### src/rtl/boot_sequencer.sv
//------------------------------------------------------------------------------
// boot_sequencer
// Streams a block of instruction words into the instruction ROM, waits a short
// settle period, then releases the CPU core from reset.
//
// Parameters
//   SETTLE_CYCLES  : cycles from the last ROM write cycle to CPU reset release (>= 1)
//   TIMEOUT_CYCLES : consecutive LOAD cycles without an accepted word before abort
//
// Ports
//   clock, reset        : rising-edge clock, asynchronous active-high reset
//   start, word_count   : boot request and number of words to load (0..255)
//   in_valid, in_data   : incoming instruction word stream
//   in_ready            : word accepted this cycle (combinational, high in LOAD)
//   rom_sel             : bootloader owns the ROM address/data path
//   rom_we/addr/din     : ROM write port, one cycle after acceptance
//   cpu_reset           : holds the CPU core in reset (low only in RUN)
//   busy, done, error   : LOAD/SETTLE, RUN and ABORT indicators
//------------------------------------------------------------------------------
`timescale 1ns/1ps

module boot_sequencer #(
   parameter int unsigned SETTLE_CYCLES  = 3,
   parameter int unsigned TIMEOUT_CYCLES = 1024
) (
   input  logic        clock,
   input  logic        reset,
   input  logic        start,
   input  logic [7:0]  word_count,
   input  logic        in_valid,
   input  logic [15:0] in_data,
   output logic        in_ready,
   output logic        rom_sel,
   output logic        rom_we,
   output logic [7:0]  rom_addr,
   output logic [15:0] rom_din,
   output logic        cpu_reset,
   output logic        busy,
   output logic        done,
   output logic        error
);

   localparam int unsigned ADDR_W   = 8;
   localparam int unsigned DATA_W   = 16;
   localparam int unsigned STALL_W  = $clog2(TIMEOUT_CYCLES + 1);
   localparam int unsigned SETTLE_W = $clog2(SETTLE_CYCLES + 1);

   typedef enum logic [2:0] {
      IDLE   = 3'd0,
      LOAD   = 3'd1,
      SETTLE = 3'd2,
      RUN    = 3'd3,
      ABORT  = 3'd4
   } state_t;

   state_t              state, stateNext;
   logic [ADDR_W-1:0]   index, indexNext;
   logic [ADDR_W-1:0]   total, totalNext;
   logic [STALL_W-1:0]  stall, stallNext;
   logic [SETTLE_W-1:0] settleCnt, settleNext;
   logic                accept;

   logic                romSelNext, romWeNext, cpuResetNext;
   logic                busyNext, doneNext, errorNext;
   logic [ADDR_W-1:0]   romAddrNext;
   logic [DATA_W-1:0]   romDinNext;

   assign in_ready = (state == LOAD);

   // Next-state, counter and registered-output computation
   always_comb begin
      stateNext   = state;
      indexNext   = index;
      totalNext   = total;
      stallNext   = stall;
      settleNext  = settleCnt;
      accept      = 1'b0;
      romAddrNext = rom_addr;
      romDinNext  = rom_din;

      case (state)
         IDLE, RUN, ABORT: begin
            if (start) begin
               totalNext  = word_count;
               indexNext  = '0;
               stallNext  = '0;
               settleNext = '0;
               stateNext  = (word_count != 8'd0) ? LOAD : SETTLE;
            end
         end
         LOAD: begin
            if (in_valid && in_ready) begin
               // Acceptance takes priority over a coincident timeout
               accept      = 1'b1;
               romAddrNext = index;
               romDinNext  = in_data;
               indexNext   = index + ADDR_W'(1);
               stallNext   = '0;
               if (index == total - ADDR_W'(1)) begin
                  stateNext  = SETTLE;
                  settleNext = '0;
               end
            end else if (stall == STALL_W'(TIMEOUT_CYCLES - 1)) begin
               stateNext = ABORT;
            end else begin
               stallNext = stall + STALL_W'(1);
            end
         end
         SETTLE: begin
            if (settleCnt == SETTLE_W'(SETTLE_CYCLES - 1)) begin
               stateNext = RUN;
            end else begin
               settleNext = settleCnt + SETTLE_W'(1);
            end
         end
         default: stateNext = IDLE;
      endcase

      // Outputs are registered, so they track the state being entered
      romWeNext    = accept;
      romSelNext   = (stateNext == LOAD) || accept;
      cpuResetNext = (stateNext != RUN);
      busyNext     = (stateNext == LOAD) || (stateNext == SETTLE);
      doneNext     = (stateNext == RUN);
      errorNext    = (stateNext == ABORT);
   end

   // State, counters and output registers
   always_ff @(posedge clock or posedge reset) begin
      if (reset) begin
         state     <= IDLE;
         index     <= '0;
         total     <= '0;
         stall     <= '0;
         settleCnt <= '0;
         rom_sel   <= 1'b0;
         rom_we    <= 1'b0;
         rom_addr  <= '0;
         rom_din   <= '0;
         cpu_reset <= 1'b1;
         busy      <= 1'b0;
         done      <= 1'b0;
         error     <= 1'b0;
      end else begin
         state     <= stateNext;
         index     <= indexNext;
         total     <= totalNext;
         stall     <= stallNext;
         settleCnt <= settleNext;
         rom_sel   <= romSelNext;
         rom_we    <= romWeNext;
         rom_addr  <= romAddrNext;
         rom_din   <= romDinNext;
         cpu_reset <= cpuResetNext;
         busy      <= busyNext;
         done      <= doneNext;
         error     <= errorNext;
      end
   end

endmodule

### config.mk
export PLATFORM = ihp-sg13g2
export DESIGN_NAME = boot_sequencer
export DESIGN_NICKNAME = d
export VERILOG_FILES = /design/src/rtl/boot_sequencer.sv
export SDC_FILE = /design/constraint.sdc
export NUM_CORES = 1
export LEC_CHECK = 0
export BUFFER_PORTS_ARGS = -buffer_cell sg13g2_buf_2
export CAP_MARGIN = 20
export CORE_MARGIN = 20
export CORE_UTILIZATION = 40
export CTS_CLUSTER_SIZE = 5
export DETAILED_ROUTE_END_ITERATION = 7
export GPL_TIMING_DRIVEN = 0
export PLACE_DENSITY = 0.6
export SLEW_MARGIN = 10
export SYNTH_ARGS = -nofsm -noshare
export SYNTH_HDL_FRONTEND = slang
export SYNTH_SLANG_ARGS = --single-unit
### constraint.sdc
create_clock -name clock -period 4.3 [get_ports clock]
set_input_delay 0.645 -clock clock [delete_from_list [all_inputs] [get_ports clock]]
set_output_delay 0.645 -clock clock [all_outputs]
set_load 0.005 [all_outputs]
# ---- Yosys cells after proc, flatten, opt, wreduce, memory -nomap -nowiden
# Cells that the tools add are included.
dict set report op_classes {
  mux 21
  eq_ne 17
  addsub 4
  n_reduce_logical 13
}
# operator n
set ops {}
lappend ops {{11-bit 2-to-1 mux} 3}
lappend ops {{11-bit case mux with 2 select lines} 1}
lappend ops {{8-bit 2-to-1 mux} 2}
lappend ops {{8-bit case mux with 2 select lines} 1}
lappend ops {{3-bit 2-to-1 mux} 5}
lappend ops {{3-bit by 2-bit equality test with 1-bit output (second input constant)} 4}
lappend ops {{11-bit by 1-bit adder with 11-bit output (second input constant)} 1}
lappend ops {{11-bit by 10-bit equality test with 1-bit output (second input constant)} 1}
lappend ops {{2-bit 2-to-1 mux} 5}
lappend ops {{3-bit case mux with 3 select lines} 1}
lappend ops {{8-bit by 1-bit adder with 8-bit output (second input constant)} 1}
lappend ops {{8-bit equality test} 1}
lappend ops {{8-bit nonzero test} 1}
lappend ops {{8-bit by 1-bit subtractor with 8-bit output (second input constant)} 1}
lappend ops {{3-bit by 1-bit equality test with 1-bit output (second input constant)} 2}
lappend ops {{3-bit equality test (second input constant)} 2}
lappend ops {{2-bit case mux with 3 select lines} 1}
lappend ops {{3-bit AND reduction} 2}
lappend ops {{5-bit AND reduction} 1}
lappend ops {{2-bit by 1-bit inequality test with 1-bit output (second input constant)} 2}
lappend ops {{2-bit inequality test (second input constant)} 2}
lappend ops {{2-bit AND reduction} 2}
lappend ops {{3-bit zero test} 1}
lappend ops {{3-bit by 2-bit inequality test with 1-bit output (second input constant)} 1}
lappend ops {{9 further kinds} 11}
dict set report word_totals {
  register_bits 62
  wordCells 68
  in_bits 28
  output_inout_bits 31
}

# ---- Depth between registers and ports, before layout
# Gate-level depths: netlist (run 1).
dict set report depth {
  ltp_word 7
  ltp_mapped 7
  ltp_nobuf 5
}

# ---- Worst setup path after synthesis (run 1)
# OpenSTA, ideal clock, no wires.
dict set report synth_timing {
  kind {input port to flip-flop}
  startpoint {in word_count[7]}
  endpoint {reg busy}
  path_buffers 0
  path_slack_ps 2929
  setup_time_ps 118
  path_stages 5
  t_required_ps 4182
  t_arrival_ps 1253
  path_cell_list {nor4_1 > nand2_1 > a22oi_1 > nand4_1 > nor2b_1}
}
dict set report synth_between {
  elab_chain_len 6
  word_cells_on_any_way 7
  classes_between {2 x eq/ne; 3 x mux; 2 x reduce/logical}
}
# item line_no
set synth_lines {}
lappend synth_lines {{start, declared} 29} ;# input logic [7:0] word_count,
lappend synth_lines {{8-bit nonzero test *} 88} ;# stateNext = (word_count != 8'd0) ? LOAD : SETTLE;
lappend synth_lines {{2-bit 2-to-1 mux *} 88}
lappend synth_lines {{3-bit 2-to-1 mux *} 83} ;# if (start) begin
lappend synth_lines {{3-bit case mux with 3 select lines *} 81} ;# case (state)
lappend synth_lines {{3-bit by 1-bit equality test with 1-bit output or 3-bit by 2-bit equality test with 1-bit output (tied branches)} 123} ;# busyNext = (stateNext == LOAD) || (stateNext == SETTLE);
lappend synth_lines {{1-bit logical OR *} 123}
lappend synth_lines {{via busyNext} 64} ;# logic busyNext, doneNext, errorNext;
lappend synth_lines {{end signal, assigned} 155} ;# busy <= busyNext;
lappend synth_lines {{end, declared} 38} ;# output logic busy,
# Mark *: on every way through the listed nets, which the timed path passes. The rest lies on a longest branch.
# A chain may end at the register's enable or synchronous reset.

# ---- Worst setup path in the final report (run 1)
dict set report layout_timing {
  startpoint {reg state[1]}
  endpoint {out in_ready}
}
dict set report layout_between {
  elab_chain_len 1
}
# item line_no
set layout_lines {}
lappend layout_lines {{start, declared} 56} ;# state_t state, stateNext;
lappend layout_lines {{start signal, assigned} 145} ;# state <= stateNext;
lappend layout_lines {{3-bit by 1-bit equality test with 1-bit output} 68} ;# assign in_ready = (state == LOAD);
lappend layout_lines {{end, declared} 32} ;# output logic in_ready,
# Every way passes these cells.

==> results of run 1 <==
metrics by stage:
| step | power [µW] | cells | instance area [µm²] |
|---|---|---|---|
| after floorplan | 1270 | 272 | 5310 |
| after global placement | 1400 | 330 | 5840 |
| after detailed placement | 1410 | 349 | 5970 |
| after CTS | 1860 | 369 | 6380 |
| after global routing | 1930 | 369 | 6380 |
| final | 1840 | 369 | 6380 |
cell families (layout without fill, tap and decap cells):
group / count (synthesis) / after routing
AND/OR/NAND/NOR: 96 / 96
multiplexers: 35 / 35
XOR/XNOR: 14 / 14
AO/OA/AOI/OAI: 42 / 42
buffers and inverters: 24 / 121
flip-flops: 61 / 61
cell usage in the layout (no fill, tap or decap), types with 3 or more instances in the layout:
master and n:
dfrbpq_1 61, buf_2 60, mux2_1 35, buf_1 25, o21ai_1 20, inv_1 17
nand3_1 17, nor2_1 16, nand2_1 16, buf_8 16, nor2b_1 10, a22oi_1 9
xor2_1 7, xnor2_1 7, a21o_1 7, nor3_1 6, a21oi_1 5, nand3b_1 4
and2_1 4, nand4_1 4, and3_1 4, nand2b_1 3, buf_4 3, nor4_1 3
synthesized netlist by cell type (all sizes together) (4+ instances only):
cell type / instances
a22oi: 9
nand3b: 4
a21o: 7
inv: 14
nor2b: 10
and2: 4
xnor2: 7
o21ai: 20
and3: 4
dfrbpq: 61
nand4: 4
xor2: 7
a21oi: 5
buf: 10
nand3: 17
nand2: 16
nor3: 6
mux2: 35
nor2: 16
how the worst max path moves through the flow:
stage / start / to / slack [ps] / depth (start not counted)
after global routing: state[1]$_DFF_PP0_ / in_ready / 2450 / 4
after CTS: state[1]$_DFF_PP0_ / in_ready / 2520 / 4
after global placement: reset / index[7]$_DFFE_PP0P_ / 1900 / 2
after floorplan: reset / busy$_DFF_PP0_ / 2380 / 1
after detailed placement: in_valid / rom_din[8]$_DFFE_PP0P_ / 2420 / 8
final: state[1]$_DFF_PP0_ / in_ready / 2520 / 4
worst register-to-register path, delay by kind of cell, from the launching register on:
family	cells	stage delay [ps]
buffers and inverters	5	700
and+or+nand+nor	2	340
DFF	1	270
muxes	1	220
per-layer routing:
layer	GRT usage	up-vias
Metal2	0.126	988
Metal1	-	1207
Metal4	0.000960	0
Metal3	0.0975	6
Metal5	0	-
registers in the layout, summed over array words and instances (netlist names), 2 cells and up:
register	cells
index	8
rom_addr	8
rom_din	16
settleCnt	2
stall	11
state	2
total	8
cell type report:
type | instances | area, µm²
clock buffers | 17 | 392
plain buffers | 10 | 90.7
flip-flops and latches | 61 | 2990
clock inverters | 3 | 16.3
repair buffers | 77 | 664
inverters | 14 | 76.2
multi-input cells | 187 | 2160
fillers | 698 | 6190
power groups by stage:
stage               registers, µW  clock network [µW]  logic (µW)
floorplan                    1050                   0         229
global placement             1060                   0         339
detailed placement           1060                   0         351
CTS                          1060                 449         354
global route                 1070                 474         383
finish                       1050                 439         347
==> results by group, run 1 <==
Timing
  • Slew @ Worst Pin: 352 ps
  • Final setup viols: 0
  • Setup Skew: about 7.7 ps
  • Final Hold Viols: 0
  • Fin crit period: 1780 ps
  • Pins over their fanout limit: 1
  • Crit share post-route: 0.413
  • Fmax: about 0.56 GHz
  • Relative slew slack: 0.859
  • Smallest hold slack: approximately 290 ps
  • Final worst slack: between 2000 and 3000 ps
  • Setup TNS: 0 ps
  • Final Slew Violations: 0
  • Unrepaired setup endpoints after global routing: no

Yosys
  • Most area-hungry cell type in the Yosys netlist: dfrbpq_1
  • Cells after Synth: between 200 and 300
  • Compound-gate portion of the synthesized area: 0.0806
  • XOR/XNOR share of the synthesized area: 0.0383
  • Distinct cells, synth: 29
  • Top FF cell, synth: dfrbpq_1
  • Post-Syn Area per Cell: 19.5 µm²
  • Post-Syn Area: 5310 µm²
  • Simple-Gate Fraction of Synth Area: 0.167
  • Post-synthesis mux area share: 0.120
  • Flops & latches, synth: 61
  • Synthesized Nets: 300
  • Post-synthesis sequential area ratio: 0.563
  • Syn. warnings: 1
  • Yosys top cell area share: 0.563
  • Synth area leaders: dfrbpq_1, mux2_1, o21ai_1, nand3_1, nand2_1
  • Largest family of logic cells by synthesized area: simple AND/OR/NAND/NOR gates

Worst setup path
  • R2R depth: 8
  • CP cell instances: buf_1, buf_1, nor2_1, buf_2
  • Critical Path AT: 1130 ps
  • Critical path's slowest cell: nor2_1
  • Reg2Reg Setup Slack: 2680 ps
  • Worst endpoint required time: roughly 3700 ps
  • Crit start category: flop
  • Critical Path Most Common Cell: buf_1
  • Crit end category: output port
  • Critical R2R Capture: rom_din[8]$_DFFE_PP0P_
  • Crit path max-delay family: buffers and inverters
  • Worst r2r src: state[0]$_DFF_PP0_
  • Critical Path Fanout Max: 8
  • CP peak stage delay: 250 ps
  • CP bufs+invs: 3
  • Worst setup path category: flop to output port

Power and ir drop
  • Pwr dens: about 290 nW/µm²
  • Clock network fraction of total power: 0.239
  • Pleak: ~0.43 µW
  • Worst vdd ir: roughly 3.8 mV
  • Sw Pwr: about 380 µW
  • Sw Ratio: 0.207
  • Combinational Power Share: 0.189
  • Pint: 1460 µW
  • Flop pwr share: 0.572

Floorplan
  • Core area: around 13000 µm²
  • Tap cells: 0
  • Cell row count: 29
  • Die Height: 155 µm
  • Width of the die: 155 µm
  • Initial Util: 0.422
  • Die Area: 24100 µm²
  • Io pins: 59

Outcome
  • Failing checks: fanout limit
  • Outcome: finished, violations left

Clock network
  • H-tree depth: 4
  • CTS Root Buffer Type: buf_4
  • Clk Latency, worst-skew pair: 340 ps
  • Setup Fix Bufs, Post-CTS: 0
  • Clk slew on worst S/H paths: 30 ps
  • Gates resized, CTS repair: 0
  • Hold buffers post-CTS: 0
  • CTS Buffer Depth: 2
  • Clock tree sinks: 61
  • CTS buffer count: 17
  • CTS tree: built

Routing
  • Vias per inst: 5.96
  • Routed wl Metal3: 4780 µm
  • Top Metal Used: Metal4
  • DR pass1 iterations: 4
  • Via count: 2201
  • Routed Antenna Nets: 0
  • Average wire per standard cell: 25.7 µm
  • DRT iter0 DRCs: 86
  • Metal4 Routed Length: 63 µm
  • Post-Route WL: about 9500 µm
  • Drt drc: 0
  • Metal2 WL: 4630 µm

Global route
  • Total GRT Usage: 0.0554
  • Gr ovfl total: 0
  • First-pass GRT wire length: 14600 µm
  • Vias in the first global route: 2328
  • Largest net degree at the start of global routing: 17
  • Initial antenna violation count: 0

Finish
  • Layout cell share with drive strength beyond 1: 0.217
  • Final Util: 0.508
  • Final #Nets: 396
  • Diode count: 0
  • P&R area growth vs syn: 20.2%

Placement
  • IO Port Bufs: 58
  • Final Wtd Congestion: 0.516
  • Worst slack, placed: 2420 ps
  • Dpl hpwl: ~7400 µm

Worst hold path
  • Hold_sp: rom_addr[2]$_DFFE_PP0P_
  • Hold path depth: 2
  • Hold Path Class: flop to flop
  • Hold worst-path end: rom_addr[2]$_DFFE_PP0P_

Run
  • MaxCap Viol Count: 0
(Power assumes the default switching activity.)
==> run 2: changes to the inputs <==
ABC_AREA = 1   (was not set)
clock period = 1.65 ns   (was 4.3 ns; I/O delays follow)
==> run 2 against run 1 <==
The flow still finishes with violations (fanout limit); die area is 1.8% lower; routed wire length is 1.2% higher; final cell count is 8.1% higher; highest routed layer unchanged; hold slack worse by 190 ps.
==> results by group, run 2 <==
Routing
  • Metal2 WL: 4850 µm (+4.9%)
  • Average wire per standard cell: 24.0 µm (-6.4%)
  • Routed Antenna Nets: 0 (unchanged)
  • Vias per inst: 5.67 (-4.9%)
  • Via count: 2263 (+2.8%)
  • Post-Route WL: 9590 µm (+1.2%)
  • DR pass1 iterations: 4 (unchanged)
  • Metal4 Routed Length: 123 µm (+95%)
  • Routed wl Metal3: 4610 µm (-3.6%)
  • Drt drc: 0 (unchanged)
  • DRT iter0 DRCs: 71 (-17%)

Worst setup path
  • Reg2Reg Setup Slack: 90 ps (-2590 ps)
  • Worst endpoint required time: 1850 ps (-1800 ps)
  • Worst setup path category: flop to flop
  • Critical Path AT: 1760 ps (+630 ps)
  • Crit end category: flop
  • Crit start category: flop
  • Critical Path Fanout Max: 8 (unchanged)

Global route
  • Gr ovfl total: 0 (unchanged)
  • Vias in the first global route: 2406 (+3.4%)
  • Initial antenna violation count: 0 (unchanged)
  • Largest net degree at the start of global routing: 17 (unchanged)
  • Total GRT Usage: 0.0584 (+0.00297)
  • First-pass GRT wire length: 15200 µm (+4.0%)

Finish
  • Most common cell after layout, fill and taps aside: dfrbpq_1
  • Final Util: 0.505 (-0.00231)
  • Final #Nets: 426 (+7.6%)
  • Layout cell share with drive strength beyond 1: 0.251 (+0.0338)
  • Largest Register: rom_din
  • Cell area after layout: 6270 µm² (-1.7%)
  • Max reg flops: 16 (unchanged)
  • Diode count: 0 (unchanged)
  • P&R area growth vs syn: 21.0%
  • Biggest regs: rom_din: 16 flops, stall: 11 flops
  • Most frequent cells in the layout: dfrbpq_1, buf_2, nand2_1
  • Final Non-Filler Cells: 399 (+8.1%)

Clock network
  • CTS buffer count: 17 (unchanged)
  • Clock tree sinks: 61 (unchanged)
  • Clk slew on worst S/H paths: 30 ps (about the same)
  • H-tree depth: 4 (unchanged)
  • CTS tree: built
  • Clk Latency, worst-skew pair: 340 ps (about the same)
  • Hold buffers post-CTS: 0 (unchanged)
  • CTS Root Buffer Type: buf_4
  • CTS Buffer Depth: 2 (unchanged)

Timing
  • Final worst slack: 89.3 ps (-2440 ps)
  • Fmax: 0.641 GHz
  • Setup Skew: 3.59 ps (-4.14 ps)
  • Relative slew slack: 0.904 (+0.0448)
  • Final Slew Violations: 0 (unchanged)
  • Final Hold Viols: 0 (unchanged)
  • Slew @ Worst Pin: 240 ps (-112 ps)
  • Fin crit period: 1560 ps
  • Pins over their fanout limit: 1 (unchanged)
  • Crit share post-route: 0.946
  • Final setup viols: 0 (unchanged)

Yosys
  • Top FF cell, synth: dfrbpq_1
  • Most area-hungry cell type in the Yosys netlist: dfrbpq_1
  • Post-synthesis sequential area ratio: 0.576 (+0.0138)
  • Post-Syn Area: 5180 µm² (-2.4%)
  • Cells after Synth: 300 (+10%)
  • Distinct cells, synth: 22 (-24%)
  • Synth cell count leaders: dfrbpq_1, nand2_1, inv_1
  • Yosys top cell area share: 0.576 (+0.0138)
  • Count leader, synth: dfrbpq_1
  • Flops & latches, synth: 61 (unchanged)
  • Synth area leaders: dfrbpq_1, mux2_1, nand2_1, a21oi_1, inv_1
  • Synthesized Nets: 328 (+9.3%)
  • Syn. warnings: 1 (unchanged)
  • Post-Syn Area per Cell: 17.3 µm² (-12%)

Placement
  • Dpl hpwl: 7460 µm (+0.97%)
  • Final Wtd Congestion: 0.526 (+1.9%)
  • Dpl cell area: 5840 µm² (-2.2%)
  • IO Port Bufs: 58 (unchanged)
  • Dpl cells: 376 (+7.7%)
  • Worst slack, placed: 96.5 ps (-2320 ps)

Floorplan
  • Die Height: 154 µm (-0.89%)
  • Die Area: 23700 µm² (-1.8%)
  • Width of the die: 154 µm (-0.89%)
  • Io pins: 59 (unchanged)
  • Cell row count: 29 (unchanged)
  • Tap cells: 0 (unchanged)
  • Core area: 12400 µm² (-1.3%)
  • Initial Util: 0.417 (-0.00486)

Outcome
  • Failing checks: fanout limit
  • Outcome: finished, violations left

Run
  • MaxCap Viol Count: 0 (unchanged)

Power and ir drop
  • Pleak: 0.415 µW (-2.8%)
  • Pwr dens: 793 nW/µm² (+180%)
  • Worst vdd ir: 9.75 mV (+160%)

Worst hold path
  • Hold Path Class: primary input to flop
## run 2: cell types whose count changed in the layout (fill, tap and decap cells not counted), sizes merged, moves of 5 or more
cell,delta
a22oi,-9
a21o,-7
inv,+26
nand2,+38
xor2,-5
nor2b,-7
nor3,+5
mux2,-16
nor2,+15
a21oi,+21
## run 2: layout make-up
class,instances,area [µm²]
Multi-Input combinational cell,191,1890
Clock inverter,3,16.3
Timing Repair Buffer,79,680
Fill cell,740,6140
Sequential cell,61,2990
Clock buffer,17,392
Inverter,40,223
Buffer,8,79.8
## run 2: logic make-up (layout without fill, tap and decap cells)
| logic type | count (synthesis) | after routing | share of synthesized area |
|---|---|---|---|
| AOI/OAI and AO/OA | 44 | 44 | 0.0770 |
| xor gates and xnor gates | 10 | 10 | 0.0280 |
| buffers and inverters | 48 | 147 | 0.0585 |
| DFF | 61 | 61 | 0.576 |
| muxes | 19 | 19 | 0.0665 |
| and+or+nand+nor | 118 | 118 | 0.194 |
## run 2: repair_timing
| action | CTS | global route |
|---|---|---|
| setup buffers | 0 | 3 |
| endpoints found under the setup margin | 0 | 8 |
| resized for setup | 0 | 2 |
## run 2: metrics by stage
step | total power, µW | setup TNS (ps) | hold slack [ps]
after detailed placement | 3850 | 0 | 264
final | 4970 | 0 | 96.2
after floorplan | 3410 | 0 | 248
after global routing | 5220 | -24.9 | 70.0
after global placement | 3790 | -20120 | 265
after CTS | 5010 | 0 | 81.7
## run 2: power by group
part	total (µW)	internal [µW]	switching, µW
Combinational	1070	511	560
Clock	1140	735	408
Sequential	2760	2570	189
## run 2: worst paths after layout
check / startpoint / endpoint / cells past startpoint
max: stall[1]$_DFFE_PP0P_ / stall[0]$_DFFE_PP0P_ / 12
min: word_count[2] / total[2]$_DFFE_PP0P_ / 3
max reg2reg: stall[1]$_DFFE_PP0P_ / stall[0]$_DFFE_PP0P_ / 12
min reg2reg: stall[10]$_DFFE_PP0P_ / stall[10]$_DFFE_PP0P_ / 2
max in group asynchronous: reset / stall[1]$_DFFE_PP0P_ / 6
min in group asynchronous: reset / stall[3]$_DFFE_PP0P_ / 4
## run 2: per-layer routing
metal / vias to the layer above / GRT usage / part of all wire
Metal4: 0 / 0 / 0.013
Metal2: 1027 / 0.139 / 0.51
Metal5: - / 0 / 0
Metal1: 1214 / - / -
Metal3: 22 / 0.0991 / 0.48
## run 2: critical path, cell delays in order, from the launching register on
cell and delay (ps):
dfrbpq_1 210, nand2_2 90, nor3_2 130, nand2_2 90, nor2_2 80, nand2_2 80
nor2_2 70, nand2_2 80, nor3_2 130, o21ai_1 130, buf_4 110, buf_2 130
o21ai_1 100
==> run 3: changes to the inputs <==
==> constraint.sdc (replaced) <==
create_clock -name clock -period 1.65 [get_ports clock]
set_input_delay 0.0825 -clock clock [delete_from_list [all_inputs] [get_ports clock]]
set_output_delay 0.0825 -clock clock [all_outputs]
set_load 0.005 [all_outputs]
==> run 3 against run 2 <==
The run still ends with fanout limit unresolved; largest power group unchanged; clock-buffer cell count did not move; utilization up 3.4 points; clock power barely moved; sequential share of layout area down 3.0 points; register-to-register slack hardly changed; critical path depth did not move; non-clock buffer count rose by 26; hold slack gained 120 ps; total power is 0.87% higher; critical path type unchanged; sequential cell count unchanged; setup slack better by 0.98 ps; final cell count rose by 6.5%.
==> results by group, run 3 (synthesis results as in run 2) <==
Clock network
  • CTS tree: built
  • Clk slew on worst S/H paths: 30 ps (about the same)
  • CTS Buffer Depth: 2 (unchanged)
  • Clock tree sinks: 61 (unchanged)
  • CTS Root Buffer Type: buf_4
  • Clk Latency, worst-skew pair: 340 ps (about the same)
  • CTS buffer count: 17 (unchanged)
  • H-tree depth: 4 (unchanged)

Worst setup path
  • Critical Path Fanout Max: 8 (unchanged)
  • Crit start category: flop
  • Worst setup path category: flop to flop
  • Critical Path AT: 1760 ps (about the same)
  • Worst endpoint required time: 1850 ps (about the same)
  • Crit end category: flop

Floorplan
  • Io pins: 59 (unchanged)
  • Initial Util: 0.417 (unchanged)
  • Tap cells: 0 (unchanged)
  • Core area: 12400 µm² (unchanged)
  • Die Area: 23700 µm² (unchanged)
  • Die Height: 154 µm (unchanged)
  • Cell row count: 29 (unchanged)
  • Width of the die: 154 µm (unchanged)

Finish
  • Diode count: 0 (unchanged)
  • Largest Register: rom_din
  • Final #Nets: 452 (+6.1%)
  • Most common cell after layout, fill and taps aside: dfrbpq_1
  • Layout cell share with drive strength beyond 1: 0.235 (-0.0153)
  • Final Util: 0.539 (+0.0342)
  • Fill cells: 704 (-4.9%)
  • Biggest regs: rom_din: 16 flops, stall: 11 flops
  • P&R area growth vs syn: 29.2%
  • Max reg flops: 16 (unchanged)
  • Most frequent cells in the layout: dfrbpq_1, buf_2, nand2_1

Routing
  • Routed Antenna Nets: 0 (unchanged)
  • Via count: 2337 (+3.3%)
  • Drt drc: 0 (unchanged)
  • Vias per inst: 5.50 (-3.0%)
  • Average wire per standard cell: 23.4 µm (-2.4%)
  • DR pass1 iterations: 4 (unchanged)
  • Post-Route WL: 9970 µm (+3.9%)
  • DRT iter0 DRCs: 80 (+13%)

Power and ir drop
  • Worst vdd ir: 9.78 mV (+0.28%)
  • Pwr dens: 749 nW/µm² (-5.5%)
  • Pleak: 0.399 µW (-3.9%)
  • Pwr Total: 5020 µW (+0.87%)

Timing
  • Crit share post-route: 0.945 (about the same)
  • Final Hold Viols: 0 (unchanged)
  • Fin crit period: 1560 ps (-0.981 ps)
  • Final setup viols: 0 (unchanged)
  • Slew @ Worst Pin: 240 ps (-0.372 ps)
  • Pins over their fanout limit: 1 (unchanged)
  • Fmax: 0.641 GHz (about the same)
  • Setup TNS: 0 ps (unchanged)
  • Final Slew Violations: 0 (unchanged)
  • Final worst slack: 90.3 ps (+0.981 ps)
  • Setup Skew: 3.48 ps (-0.109 ps)
  • Relative slew slack: 0.904 (about the same)

Run
  • MaxCap Viol Count: 0 (unchanged)

Global route
  • Gr ovfl total: 0 (unchanged)
  • Largest net degree at the start of global routing: 17 (unchanged)
  • Total GRT Usage: 0.0597 (+0.00134)
  • Initial antenna violation count: 0 (unchanged)
  • First-pass GRT wire length: 15600 µm (+2.7%)
  • Vias in the first global route: 2477 (+3.0%)

Placement
  • Worst slack, placed: 96.5 ps (unchanged)
  • Final Wtd Congestion: 0.526 (unchanged)
  • Dpl hpwl: 7460 µm (unchanged)
  • IO Port Bufs: 58 (unchanged)

Outcome
  • Outcome: finished, violations left
  • Failing checks: fanout limit

Worst hold path
  • Hold Path Class: primary input to async pin
-- run 3: changes by cell type in the layout (fill, tap and decap cells not counted) --
cell	change
dlygate4sd3_1	+26
-- run 3: worst paths after layout --
path / depth (start not counted) / slack [ps] / from / end
hold / removal: 4 / 210 / reset / stall[3]$_DFFE_PP0P_
min in group clock: 2 / 270 / stall[10]$_DFFE_PP0P_ / stall[10]$_DFFE_PP0P_
hold reg to reg: 2 / 270 / stall[10]$_DFFE_PP0P_ / stall[10]$_DFFE_PP0P_
max in group asynchronous: 6 / 880 / reset / stall[1]$_DFFE_PP0P_
setup reg to reg: 12 / 90 / stall[1]$_DFFE_PP0P_ / stall[8]$_DFFE_PP0P_
setup / recovery: 12 / 90 / stall[1]$_DFFE_PP0P_ / stall[8]$_DFFE_PP0P_
-- run 3: report_power, final --
part,total (µW),switching (µW),internal [µW]
logic,1110,568,544
registers,2760,191,2570
clock network,1140,409,735
total,5020,1170,3850
-- run 3: layout make-up --
type / count / area, µm² / share of cell area
Inverter: 40 / 223 / 0.0333
Buffer: 8 / 79.8 / 0.0119
Multi-Input combinational cell: 191 / 1890 / 0.283
Clock buffer: 17 / 392 / 0.0585
Timing Repair Buffer: 105 / 1100 / 0.165
Sequential cell: 61 / 2990 / 0.446
Clock inverter: 3 / 16.3 / 0.00244
-- run 3: worst max-delay path, cell delays in order (launching register included) --
cell	delay (ps)
dfrbpq_1	210
nand2_2	90
nor3_2	130
nand2_2	90
nor2_2	80
nand2_2	80
nor2_2	70
nand2_2	80
nor3_2	130
o21ai_1	130
buf_4	110
buf_2	120
o21ai_1	100
-- run 3: stage by stage --
stage / area (µm²) / instances / hold slack [ps]
after floorplan: 5180 / 300 / 197
after global placement: 5710 / 358 / 265
after detailed placement: 5840 / 376 / 264
after CTS: 6670 / 422 / 227
after global routing: 6700 / 425 / 220
final: 6700 / 425 / 214
-- run 3: metal layers --
layer / vias to the layer above / global-route usage / routed length [µm]
Metal1: 1266 / - / -
Metal2: 1043 / 0.147 / 5140
Metal3: 26 / 0.0976 / 4650
Metal4: 2 / 0 / 168
Metal5: - / 0 / 11
-- run 3: timing repair --
item / CTS / global route
setup buffers: 0 / 3
gates resized for setup: 0 / 2
hold buffers: 26 / 0
endpoints found under the setup margin: 0 / 8
hold endpoints to repair: 26 / 0
